File: src/rtl/imem_fetch_ctrl.sv
// Instruction-fetch sequencer: owns the PC, fetches from combinational imem into a
// small prefetch FIFO, handles redirect/halt. Optional perf counters under FETCH_PERF_EN.
module imem_fetch_ctrl #(
    parameter logic [31:0] RESET_PC = 32'h0000_0000,
    parameter int          DEPTH    = 2
) (
    input  logic        clk,
    input  logic        rst_n,
    output logic [31:0] imem_addr,
    input  logic [31:0] imem_rdata,
    output logic [31:0] instr_out,
    output logic [31:0] instr_pc,
    output logic        instr_valid,
    input  logic        instr_ready,
    input  logic        redirect,
    input  logic [31:0] redirect_pc,
    input  logic        halt_req,
`ifdef FETCH_PERF_EN
    output logic [31:0] stall_cycles,
    output logic [31:0] flush_count,
    input  logic        perf_clear,
`endif
    output logic        halted
);

    localparam int AW = (DEPTH > 1) ? $clog2(DEPTH) : 1;
    localparam int CW = AW + 1;
    localparam logic [CW-1:0] FULL_CNT = CW'(DEPTH);

    localparam logic [1:0] ST_IDLE = 2'd0;
    localparam logic [1:0] ST_RUN  = 2'd1;
    localparam logic [1:0] ST_HALT = 2'd2;

    logic [1:0]    r_state;
    logic [1:0]    w_state_nxt;
    logic [31:0]   r_pc;
    logic [AW-1:0] r_wr_ptr;
    logic [AW-1:0] r_rd_ptr;
    logic [CW-1:0] r_count;
    logic [31:0]   r_mem_data [DEPTH];
    logic [31:0]   r_mem_pc   [DEPTH];
    logic [31:0]   r_last_data;
    logic [31:0]   r_last_pc;

    logic w_valid;
    logic w_pop;
    logic w_flush;
    logic w_full;
    logic w_push;

    // Handshake: a head entry transfers on any posedge where instr_valid && instr_ready;
    // instr_valid never depends on instr_ready, and a redirect voids a coinciding transfer.
    assign w_valid = (r_count != '0);
    assign w_pop   = w_valid && instr_ready;
    assign w_flush = redirect && (r_state != ST_IDLE);
    assign w_full  = (r_count == FULL_CNT);
    assign w_push  = (r_state == ST_RUN) && !w_flush && !halt_req && (!w_full || w_pop);

    always_comb begin
        w_state_nxt = r_state;
        case (r_state)
            ST_IDLE: w_state_nxt = ST_RUN;
            ST_RUN:  if (halt_req)  w_state_nxt = ST_HALT;
            ST_HALT: if (!halt_req) w_state_nxt = ST_RUN;
            default: w_state_nxt = ST_IDLE;
        endcase
    end

    always_ff @(posedge clk or negedge rst_n) begin
        if (!rst_n) begin
            r_state <= ST_IDLE;
            r_pc    <= RESET_PC;
        end else begin
            r_state <= w_state_nxt;
            if (w_flush)
                r_pc <= redirect_pc;
            else if (w_push)
                r_pc <= r_pc + 32'd1;
        end
    end

    always_ff @(posedge clk or negedge rst_n) begin
        if (!rst_n) begin
            r_wr_ptr <= '0;
            r_rd_ptr <= '0;
            r_count  <= '0;
        end else if (w_flush) begin
            r_wr_ptr <= '0;
            r_rd_ptr <= '0;
            r_count  <= '0;
        end else begin
            if (w_push)
                r_wr_ptr <= r_wr_ptr + AW'(1);
            if (w_pop)
                r_rd_ptr <= r_rd_ptr + AW'(1);
            if (w_push && !w_pop)
                r_count <= r_count + CW'(1);
            else if (w_pop && !w_push)
                r_count <= r_count - CW'(1);
        end
    end

    always_ff @(posedge clk) begin
        if (w_push) begin
            r_mem_data[r_wr_ptr] <= imem_rdata;
            r_mem_pc[r_wr_ptr]   <= r_pc;
        end
    end

    // Snapshot of the displayed head so the outputs hold it once the FIFO empties.
    always_ff @(posedge clk or negedge rst_n) begin
        if (!rst_n) begin
            r_last_data <= '0;
            r_last_pc   <= '0;
        end else if (w_valid) begin
            r_last_data <= r_mem_data[r_rd_ptr];
            r_last_pc   <= r_mem_pc[r_rd_ptr];
        end
    end

    assign imem_addr   = r_pc;
    assign instr_valid = w_valid;
    assign instr_out   = w_valid ? r_mem_data[r_rd_ptr] : r_last_data;
    assign instr_pc    = w_valid ? r_mem_pc[r_rd_ptr]   : r_last_pc;
    assign halted      = (r_state == ST_HALT);

`ifdef FETCH_PERF_EN
    logic        w_stall;
    logic        w_flush_hit;
    logic [31:0] r_stall_cycles;
    logic [31:0] r_flush_count;

    assign w_stall     = (r_state == ST_RUN) && !w_flush && !halt_req && w_full && !w_pop;
    assign w_flush_hit = w_flush && w_valid;

    always_ff @(posedge clk or negedge rst_n) begin
        if (!rst_n) begin
            r_stall_cycles <= '0;
            r_flush_count  <= '0;
        end else if (perf_clear) begin
            r_stall_cycles <= '0;
            r_flush_count  <= '0;
        end else begin
            if (w_stall && (r_stall_cycles != 32'hFFFF_FFFF))
                r_stall_cycles <= r_stall_cycles + 32'd1;
            if (w_flush_hit && (r_flush_count != 32'hFFFF_FFFF))
                r_flush_count <= r_flush_count + 32'd1;
        end
    end

    assign stall_cycles = r_stall_cycles;
    assign flush_count  = r_flush_count;
`endif

endmodule

File: config.mk
export PLATFORM = asap7
export DESIGN_NAME = imem_fetch_ctrl
export DESIGN_NICKNAME = d
export VERILOG_FILES = /design/src/rtl/imem_fetch_ctrl.sv
export SDC_FILE = /design/constraint.sdc
export NUM_CORES = 1
export LEC_CHECK = 0
export ABC_AREA = 1
export BUFFER_PORTS_ARGS = -buffer_cell BUFx2_ASAP7_75t_R
export CAP_MARGIN = 15
export CORE_MARGIN = 1
export CORE_UTILIZATION = 60
export CORNER = TC
export CTS_BUF_LIST = BUFx4_ASAP7_75t_R BUFx8_ASAP7_75t_R
export CTS_CLUSTER_DIAMETER = 25
export DETAILED_ROUTE_END_ITERATION = 8
export HOLD_SLACK_MARGIN = 2.0
export PLACE_DENSITY_LB_ADDON = 0.05
export SETUP_SLACK_MARGIN = 5.0
export SLEW_MARGIN = 40
export SYNTH_ARGS = -nofsm -noshare
export SYNTH_HDL_FRONTEND = slang
export SYNTH_SLANG_ARGS = --single-unit
File: constraint.sdc
# times in ps, capacitances in fF
create_clock -name clk -period 370 [get_ports clk]
set_input_delay 18.5 -clock clk [delete_from_list [all_inputs] [get_ports clk]]
set_output_delay 18.5 -clock clk [all_outputs]
set_load 2 [all_outputs]
File: asap7_excerpts/config.mk
# Excerpt of asap7/config.mk
# A value set with ?= is a default, which the design's own settings replace.
export DONT_USE_CELLS          = *x1p*_ASAP7* *xp*_ASAP7*
export DONT_USE_CELLS          += SDF* ICG*
export IO_PLACER_H             ?= M4
export IO_PLACER_V             ?= M5
export PLACE_DENSITY ?= 0.60
export MIN_ROUTING_LAYER       ?= M2
export MIN_CLK_ROUTING_LAYER   ?= M4
export MAX_ROUTING_LAYER       ?= M7
File: asap7_excerpts/tech.lef
# Excerpt of asap7/lef/asap7_tech_1x_201209.lef
LAYER M1
  TYPE ROUTING ;
  DIRECTION VERTICAL ;
  PITCH 0.036 ;
  WIDTH 0.018 ;
END M1
LAYER M2
  TYPE ROUTING ;
  DIRECTION HORIZONTAL ;
  WIDTH 0.018 ;
  PITCH 0.045 0.036 ;
END M2
LAYER M3
  TYPE ROUTING ;
  DIRECTION VERTICAL ;
  PITCH 0.036 ;
  WIDTH 0.018 ;
END M3
LAYER M4
  TYPE ROUTING ;
  DIRECTION HORIZONTAL ;
  PITCH 0.048 ;
  WIDTH 0.024 ;
END M4
LAYER M5
  TYPE ROUTING ;
  DIRECTION VERTICAL ;
  PITCH 0.048 ;
  WIDTH 0.024 ;
END M5
LAYER M6
  TYPE ROUTING ;
  DIRECTION HORIZONTAL ;
  PITCH 0.064 ;
  WIDTH 0.032 ;
END M6
LAYER M7
  TYPE ROUTING ;
  DIRECTION VERTICAL ;
  PITCH 0.064 ;
  WIDTH 0.032 ;
  TYPE ROUTING ;
  DIRECTION VERTICAL ;
END M7
# Excerpt of asap7/lef/asap7sc7p5t_28_R_1x_220121a.lef
SITE asap7sc7p5t
  CLASS CORE ;
  SIZE 0.054 BY 0.270 ;
END asap7sc7p5t
File: asap7_excerpts/setRC.tcl
# Excerpt of asap7/setRC.tcl
# kohm/um and fF/um, for estimates until the routed wires are extracted.
set_layer_rc -layer M2 -resistance 4.62311E-02 -capacitance 1.84542E-01
set_layer_rc -layer M3 -resistance 3.63251E-02 -capacitance 1.53955E-01
set_layer_rc -layer M4 -resistance 2.03083E-02 -capacitance 1.89434E-01
set_layer_rc -layer M5 -resistance 1.93005E-02 -capacitance 1.71593E-01
set_layer_rc -layer M6 -resistance 1.18619E-02 -capacitance 1.76146E-01
set_layer_rc -layer M7 -resistance 1.25311E-02 -capacitance 1.47030E-01
set_wire_rc -signal -resistance 3.23151E-02 -capacitance 1.73323E-01
set_wire_rc -clock -resistance 5.13971E-02 -capacitance 1.44549E-01
File: asap7_excerpts/cells.lib
/* Excerpt of the cell library that the flow read, with its values unchanged. It holds, for a
   selection of cell families, the type with the most instances after synthesis. Some cells of the
   worst setup path after synthesis are included. Delay tables are given for some arcs of that path,
   cut to the rows and columns near its slews and loads. Where several tables fit an arc's edges,
   the slowest sets its delay; tables that set no delay on this path are left out. All files have
   the units and conditions of the first. Everything else is left out. */
/* asap7/lib/NLDM/asap7sc7p5t_AO_RVT_TT_nldm_211120.lib.gz */
library (asap7sc7p5t_AO_RVT_TT_nldm_211120) {
  delay_model : table_lookup;
  capacitive_load_unit (1,ff);
  leakage_power_unit : "1pW";
  time_unit : "1ps";
  voltage_unit : "1V";
  input_threshold_pct_fall : 50;
  input_threshold_pct_rise : 50;
  nom_temperature : 25;
  nom_voltage : 0.7;
  output_threshold_pct_fall : 50;
  output_threshold_pct_rise : 50;
  slew_lower_threshold_pct_fall : 10;
  slew_lower_threshold_pct_rise : 10;
  slew_upper_threshold_pct_fall : 90;
  slew_upper_threshold_pct_rise : 90;
  operating_conditions (PVT_0P7V_25C) {
    process : 1;
    temperature : 25;
    voltage : 0.7;
  }
  lu_table_template (delay_template_7x7_x1) {
    variable_1 : input_net_transition;
    variable_2 : total_output_net_capacitance;
  }
  cell (AO21x1_ASAP7_75t_R) {
    area : 0.08748;
    leakage_power () {
      value : 121.333;
    }
    pin (Y) {
      direction : output;
      function : "(A1 * A2) + (B)";
    }
    pin (A1) {
      direction : input;
      capacitance : 0.556025;
      rise_capacitance : 0.556025;
      fall_capacitance : 0.547479;
    }
    pin (A2) {
      direction : input;
      capacitance : 0.57002;
      rise_capacitance : 0.57002;
      fall_capacitance : 0.56961;
    }
    pin (B) {
      direction : input;
      capacitance : 0.570737;
      rise_capacitance : 0.56451;
      fall_capacitance : 0.570737;
    }
  }
  cell (AOI22x1_ASAP7_75t_R) {
    area : 0.1458;
    pin (Y) {
      direction : output;
      function : "(!A1 * !B1) + (!A1 * !B2) + (!A2 * !B1) + (!A2 * !B2)";
      timing () {
        related_pin : "B2";
        timing_sense : negative_unate;
        timing_type : combinational;
        when : "(!A1 * A2 * B1)";
        cell_rise (delay_template_7x7_x1) {
          index_1 ("20, 40, 80, 160");
          index_2 ("1.44, 2.88");
          values ( \
            "18.8783, 24.6317", \
            "23.0954, 29.6523", \
            "29.2888, 37.1477", \
            "37.8315, 48.0576" \
          );
        }
      }
    }
    pin (A1) {
      direction : input;
      capacitance : 1.07125;
      rise_capacitance : 1.07125;
      fall_capacitance : 1.05369;
    }
    pin (A2) {
      direction : input;
      capacitance : 1.20547;
      rise_capacitance : 1.20541;
      fall_capacitance : 1.20547;
    }
    pin (B1) {
      direction : input;
      capacitance : 0.977455;
      rise_capacitance : 0.977455;
      fall_capacitance : 0.976512;
    }
    pin (B2) {
      direction : input;
      capacitance : 1.12135;
      rise_capacitance : 1.10734;
      fall_capacitance : 1.12135;
    }
  }
}
/* asap7/lib/NLDM/asap7sc7p5t_INVBUF_RVT_TT_nldm_220122.lib.gz */
library (asap7sc7p5t_INVBUF_RVT_TT_nldm_211120) {
  lu_table_template (delay_template_7x7_x1) {
    variable_1 : input_net_transition;
    variable_2 : total_output_net_capacitance;
  }
  cell (BUFx2_ASAP7_75t_R) {
    area : 0.0729;
    pin (Y) {
      direction : output;
      function : "A";
      timing () {
        related_pin : "A";
        timing_sense : positive_unate;
        timing_type : combinational;
        cell_fall (delay_template_7x7_x1) {
          index_1 ("40, 80");
          index_2 ("5.76, 11.52, 23.04");
          values ( \
            "38.7057, 48.4234, 67.1997", \
            "48.1008, 57.9234, 76.8625" \
          );
        }
      }
    }
    pin (A) {
      direction : input;
      capacitance : 0.534279;
      rise_capacitance : 0.534279;
      fall_capacitance : 0.53423;
    }
  }
  cell (INVx1_ASAP7_75t_R) {
    area : 0.04374;
    pin (Y) {
      direction : output;
      function : "!A";
      timing () {
        related_pin : "A";
        timing_sense : negative_unate;
        timing_type : combinational;
        cell_fall (delay_template_7x7_x1) {
          index_1 ("20, 40");
          index_2 ("5.76, 11.52");
          values ( \
            "27.697, 46.399", \
            "35.049, 53.655" \
          );
        }
      }
    }
    pin (A) {
      direction : input;
      capacitance : 0.619928;
      rise_capacitance : 0.619928;
      fall_capacitance : 0.619647;
    }
  }
}
/* asap7/lib/NLDM/asap7sc7p5t_SEQ_RVT_TT_nldm_220123.lib */
library (asap7sc7p5t_SEQ_RVT_TT_nldm_220123) {
  cell (DFFHQNx1_ASAP7_75t_R) {
    area : 0.2916;
    leakage_power () {
      value : 229.737;
    }
    pin (QN) {
      direction : output;
      function : "IQN";
    }
    pin (CLK) {
      direction : input;
      capacitance : 0.474736;
      rise_capacitance : 0.474467;
      fall_capacitance : 0.474736;
    }
    pin (D) {
      direction : input;
      capacitance : 0.558822;
      rise_capacitance : 0.558822;
      fall_capacitance : 0.555706;
    }
    ff (IQN,IQNN) {
      clocked_on : "CLK";
      next_state : "!D";
    }
  }
}
/* asap7/lib/NLDM/asap7sc7p5t_SIMPLE_RVT_TT_nldm_211120.lib.gz */
library (asap7sc7p5t_SIMPLE_RVT_TT_nldm_211120) {
  lu_table_template (delay_template_7x7_x1) {
    variable_1 : input_net_transition;
    variable_2 : total_output_net_capacitance;
  }
  cell (NAND2x1_ASAP7_75t_R) {
    area : 0.08748;
    pin (Y) {
      direction : output;
      function : "(!A) + (!B)";
      timing () {
        related_pin : "A";
        timing_sense : negative_unate;
        timing_type : combinational;
        cell_rise (delay_template_7x7_x1) {
          index_1 ("40, 80");
          index_2 ("0.72, 1.44, 2.88, 5.76");
          values ( \
            "21.3315, 25.3203, 32.1452, 43.7216", \
            "29.1912, 34.8475, 43.9521, 58.3469" \
          );
        }
      }
    }
    pin (A) {
      direction : input;
      capacitance : 0.990183;
      rise_capacitance : 0.990183;
      fall_capacitance : 0.953971;
    }
    pin (B) {
      direction : input;
      capacitance : 0.990331;
      rise_capacitance : 0.988843;
      fall_capacitance : 0.990331;
    }
  }
  cell (NOR2x1_ASAP7_75t_R) {
    area : 0.08748;
    leakage_power () {
      value : 82.0628;
    }
    pin (Y) {
      direction : output;
      function : "(!A * !B)";
    }
    pin (A) {
      direction : input;
      capacitance : 1.00136;
      rise_capacitance : 0.963743;
      fall_capacitance : 1.00136;
    }
    pin (B) {
      direction : input;
      capacitance : 1.01718;
      rise_capacitance : 1.01718;
      fall_capacitance : 1.01471;
    }
  }
}
### Word level (Yosys, flattened, before mapping)

Memories as Yosys holds them, arrays and structs flattened.
Cells that the tools add are included.

* memories: 2
* bits in writable memories: 128
* register bits: 102
* output and inout port bits: 98

Memory list
* r_mem_data: depth 2, bits a word 32, read ports 1, clocked after memory_dff 0, write ports 1, RTL line 40 `logic [31:0] r_mem_data [DEPTH];`
* r_mem_pc: depth 2, bits a word 32, read ports 1, clocked after memory_dff 0, write ports 1, RTL line 41 `logic [31:0] r_mem_pc [DEPTH];`

* muxes and demuxes: 16
* reduce and logical (&&, ||, !) cells: 20
* equality and inequality tests: 5
* $add $sub $neg: 5

Operators with widths (number)
* $mux W32: 4
* $add A32 B1 Y32 const B: 1
* $mux W2: 5
* $reduce_bool A2 Y1: 4
* $logic_and A1 B1 Y1: 7
* $mux W1: 6
* $pmux W2 S3: 1
* $logic_not A1 Y1: 5
* $eq A2 B2 Y1 const B: 2
* $ne A2 B2 Y1 const B: 2
* $reduce_bool A3 Y1: 1
* $add A1 B1 Y1 const B: 2
* $add A2 B1 Y2 const B: 1
* $eq A2 B1 Y1 const B: 1
* $logic_not A2 Y1: 1
* $reduce_and A2 Y1: 1
* $sub A2 B1 Y2 const B: 1
* $logic_or A1 B1 Y1: 1

### Longest topological paths before layout

* word-level depth: 11
* depth in mapped cells: 8
* gate-level depth less buffers: 8

### Worst setup path after synthesis

Ideal clock, no wire load.

* path kind: reg2reg
* from: register r_count[0]
* to: register r_last_data[10], read port of r_mem_data
* stages on the path, launching flop included: 6
* arrival time: 256.8 ps
* library setup time: 23.7 ps
* data required time: 346.3 ps
* slack: 89.4 ps
* cells stage by stage: DFFASRHQNx1 > NAND2x1 > BUFx2 > INVx1 > BUFx2 > AOI22x1

* word-level cells in the longest chain between the ends: 2

RTL lines
* start, declared: RTL line 39 `logic [CW-1:0] r_count;`
* start signal, assigned: RTL line 97 `r_count <= r_count + CW'(1);`
* start signal, assigned: RTL line 99 `r_count <= r_count - CW'(1);`
* $reduce_bool A2 Y1: RTL line 53 `assign w_valid = (r_count != '0);`
* $mux W32
* named net instr_out[10]: RTL line 11 `output logic [31:0] instr_out,`
* end, declared: RTL line 42 `logic [31:0] r_last_data;`

The timed path passes the listed nets, and every way through them passes these cells.
A chain may end at the register's enable or synchronous reset.

### Final worst setup path

* from: register r_count[1]
* to: output port instr_out[9]

* word-level cells in the longest chain between the ends: 2

RTL lines (RTL line)
* $reduce_bool A2 Y1: 53
* $mux W32
* end, declared: 11

No other way between the ends.

### Cells and area after synthesis, for the excerpt's cell types

Instances and area
* NOR2x1: number 177, area 15.484 µm²
* DFFHQNx1: number 128, area 37.325 µm²
* AO21x1: number 115, area 10.060 µm²
* NAND2x1: number 70, area 6.124 µm²
* AOI22x1: number 69, area 10.060 µm²
* INVx1: number 51, area 2.231 µm²
* BUFx2: number 35, area 2.552 µm²
* other types (26): number 414, area 73.002 µm²
* total: number 1059, area 156.837 µm²

### Cell delays on the worst setup path before layout

Ideal clock, no wire load.

* path kind: reg2reg
* launch clock arrival: 0.0 ps

Arcs
* DFFASRHQNx1: pins CLK to QN, edge in and out rise to fall, input transition 0.0 ps, output load 4.11 fF, arc delay 71.2 ps
* NAND2x1: pins A to Y, edge in and out fall to rise, input transition 46.0 ps, output load 2.59 fF, arc delay 32.5 ps
* BUFx2: pins A to Y, edge in and out rise to rise, input transition 36.8 ps, output load 5.62 fF, arc delay 35.9 ps
* INVx1: pins A to Y, edge in and out rise to fall, input transition 28.7 ps, output load 7.69 fF, arc delay 37.2 ps
* BUFx2: pins A to Y, edge in and out fall to fall, input transition 54.9 ps, output load 11.21 fF, arc delay 51.4 ps
* AOI22x1: pins B2 to Y, edge in and out fall to rise, input transition 42.2 ps, output load 2.56 fF, arc delay 28.6 ps

* arrival time: 256.8 ps
* data required time: 346.3 ps
* slack: 89.4 ps

==> key figures <==
STA
  • Worst-margin pin slew: approximately 170 ps
  • # setup viols final: 0
  • Tmin final: 360 ps
  • Hold Vio Cnt, Final: 0
  • Rel. slew slack: a little under half
  • Setup TNS: 0 ps
  • Period Utilization, post-route: a little over nine tenths
  • RSZ-0062 raised after global routing: false
  • Clk_skew: between 8 and 9 ps
  • Top achievable clock speed: roughly 2800 MHz
  • Slew Viols, Final: 0

Setup path
  • Register-to-Register Path Depth: 9
  • Slowest CP cell: DFFASRHQNx1
  • CP startpoint: r_count[1]$_DFFE_PN0P_
  • Crit path capture type: output pin
  • Max FO, Critical Path: 65
  • WP buf/inv: 2
  • Critical Path Max Stage Delay: between 70 and 80 ps
  • Reg2reg end: r_mem_data[0][18]$_DFFE_PP_
  • R2r startpoint: r_count[0]$_DFFE_PN0P_
  • Worst path required time: 352 ps
  • WS Path Type: reg2out
  • Critical Path AT: 341 ps
  • Startpoint types: register
  • Cell family with most CP delay: flip-flops
  • Worst R2R Setup Slack: roughly 15 ps
  • CP Cell Sequence: NAND2x2, BUFx12f, OA21x2, AOI22x1, BUFx2

Floorplan
  • Site row count: slightly below 60
  • Die area: between 300 and 400 um2
  • Area of the core: 256 um2
  • Die height: 18.2 um
  • Initial Util: 61.2%
  • Chip Width: about 18 um
  • Top-Level Pins: 167

Cells and area
  • Share of cells above drive strength 1: 45.5%
  • Area grow syn2layout: 27.4%
  • # diodes: 0
  • Nets@finish: about 1700

Route
  • M3 WL: 1740 um
  • 1st-pass router iterations: 4
  • Wire per inst: 2.00 um
  • Post-route ant nets: 0
  • Via-per-instance ratio: 6.79
  • DRT Wirelength: 3460 um
  • M4 Wirelength: 385 um
  • Wl on M2: 1220 um
  • Vias post-DR: between 10000 and 15000
  • DRC viols: 0
  • Highest metal used: M5
  • DRT iter0 DRCs: ~250

Global routing
  • Gr ovfl total: 0
  • Vias in the first global route: 11200
  • GRT Util Overall: between 10% and 20%
  • Pin count of the biggest net entering global routing: 69
  • First-pass GRT wire length: ~5500 um

Placement
  • Routability Congestion: 0.543
  • PortBufs: between 150 and 200
  • Hpwl dp: 2100 um

Logic synthesis
  • Mapped cell area: 157 um2
  • Post-synthesis sequential area ratio: between 40% and 50%
  • Gate count after technology mapping: 1059
  • Synthesized area per cell: roughly 0.15 um2
  • Yosys warning count: 1
  • Flops & latches, synth: 230
  • Synth cell types: 33

Clock tree
  • Clk root buf: BUFx4
  • Max clock buf depth: 3
  • Clock Sinks: 230
  • Clk pin slew, worst setup/hold paths: 17 ps
  • H-tree levels: 1
  • CTS buffer count: 27
  • Clk Latency, worst-skew pair: 98 ps
  • TritonCTS clock tree: done

Power and ir drop
  • Total power: 4.49 mW
  • Leakage: between 100 and 150 nW
  • Maximum vdd drop: 12.6 mV
  • PD cells: 22500 nW/um2

Run status
  • Status: complete, no violations

Run
  • Max_cap viols: 0

Min path
  • HP Class: in2async
power by group:
part           leakage [nW]  total [mW]  switching, mW  internal [mW]
Combinational          91.1        2.20           1.11           1.09
Clock                  9.46       0.615          0.257          0.358
Sequential             47.6        1.67          0.283           1.39
Total                   148        4.49           1.65           2.84
kinds of logic (layout without fill, tap and decap cells):
logic type | Yosys count | count (layout) | synth area share, %
other | 1 | 102 | 0.0279
AOI/OAI and AO/OA | 346 | 346 | 23.8
adders and majority gates | 1 | 1 | 0.0837
xor gates and xnor gates | 7 | 7 | 0.716
buffers and inverters | 118 | 568 | 6.27
DFF | 230 | 230 | 48.5
and+or+nand+nor | 356 | 356 | 20.7
sequential cells by signal (all words and copies together), names as in the netlist:
signal / flops
imem_addr: 32
r_mem_pc: 64
r_last_data: 32
r_wr_ptr: 1
r_last_pc: 32
r_count: 2
r_state: 2
r_mem_data: 64
r_rd_ptr: 1
synth_stat cells, drive strengths merged:
cell	count	area, um2
NOR2	180	15.9
AO21	147	13.3
DFFHQN	128	37.3
DFFASRHQN	102	38.7
OA21	85	8.68
NAND2	73	6.56
AOI22	69	10.1
OR2	66	5.77
BUF	65	7.48
INV	53	2.35
OAI21	41	4.78
AND2	13	1.14
NAND3	9	1.44
AND3	6	0.525
XOR2	6	0.962
OR3	5	0.452
NOR3	3	0.481
AOI21	2	0.233
AND4	1	0.117
AO32	1	0.117
MAJ	1	0.131
OA211	1	0.117
TIEHI	1	0.0437
XNOR2	1	0.160
stage by stage:
stage / instance area (um2) / cells / hold WS [ps] / utilization, % / worst slack [ps]
2_1_floorplan: 161 / 1160 / -2.66 / - / 89.4
3_3_place_gp: 172 / 1398 / 42.9 / 67.0 / 68.3
3_5_place_dp: 172 / 1398 / 43.2 / 67.0 / 61.8
4_1_cts: 199 / 1726 / 3.19 / 77.8 / 5.92
5_1_grt: 200 / 1728 / 3.47 / 77.9 / 4.24
6_report: 200 / 1728 / 4.43 / 77.9 / 10.3
how the worst max path moves through the flow:
stage / slack, ps / depth (start not counted) / end
after floorplan: 89 / 5 / r_last_data[10]$_DFF_PN0_
after global placement: 68 / 6 / r_mem_data[0][22]$_DFFE_PP_
after detailed placement: 62 / 7 / r_mem_data[0][22]$_DFFE_PP_
after CTS: 6 / 5 / instr_out[31]
after global routing: 4 / 5 / instr_out[19]
final: 10 / 5 / instr_out[9]
tightest hold or removal path, stage by stage:
cell and delay (ps):
BUFx2 13, BUFx2 16, BUFx2 17, BUFx3 16, BUFx3 62
what timing repair did:
action / 4_1_cts / 5_1_grt
pin swaps: 0 / 1
hold endpoints to repair: 150 / 0
setup buffers: 1 / 2
gates resized for setup: 5 / 5
endpoints found under the setup margin: 64 / 60
hold buffers: 278 / 0
metal layers:
metal,track usage [%],vias to the layer above
M7,0,-
M6,0,0
M5,2.42,0
M4,2.77,123
M3,27.0,771
M2,29.7,6354
M1,-,4480
final cells by class:
cell class | instances | area [um2]
Sequential cell | 230 | 76.0
Multi-Input combinational cell | 710 | 71.0
Fill cell | 1216 | 56.6
Timing Repair Buffer | 466 | 35.2
Clock buffer | 46 | 7.03
Tie cell | 102 | 4.46
Tap cell | 118 | 3.44
Inverter | 53 | 2.42
Clock inverter | 3 | 0.175
cell usage in the layout (no fill, tap or decap), drive strengths merged, types with 13 or more instances in the layout:
cell type,netlist,routed
BUF,65,512
NOR2,180,180
AO21,147,147
DFFHQN,128,128
DFFASRHQN,102,102
TIEHI,1,102
OA21,85,85
NAND2,73,73
AOI22,69,69
OR2,66,66
INV,53,56
OAI21,41,41
AND2,13,13
Note: power is estimated with default switching activity, not from simulation.
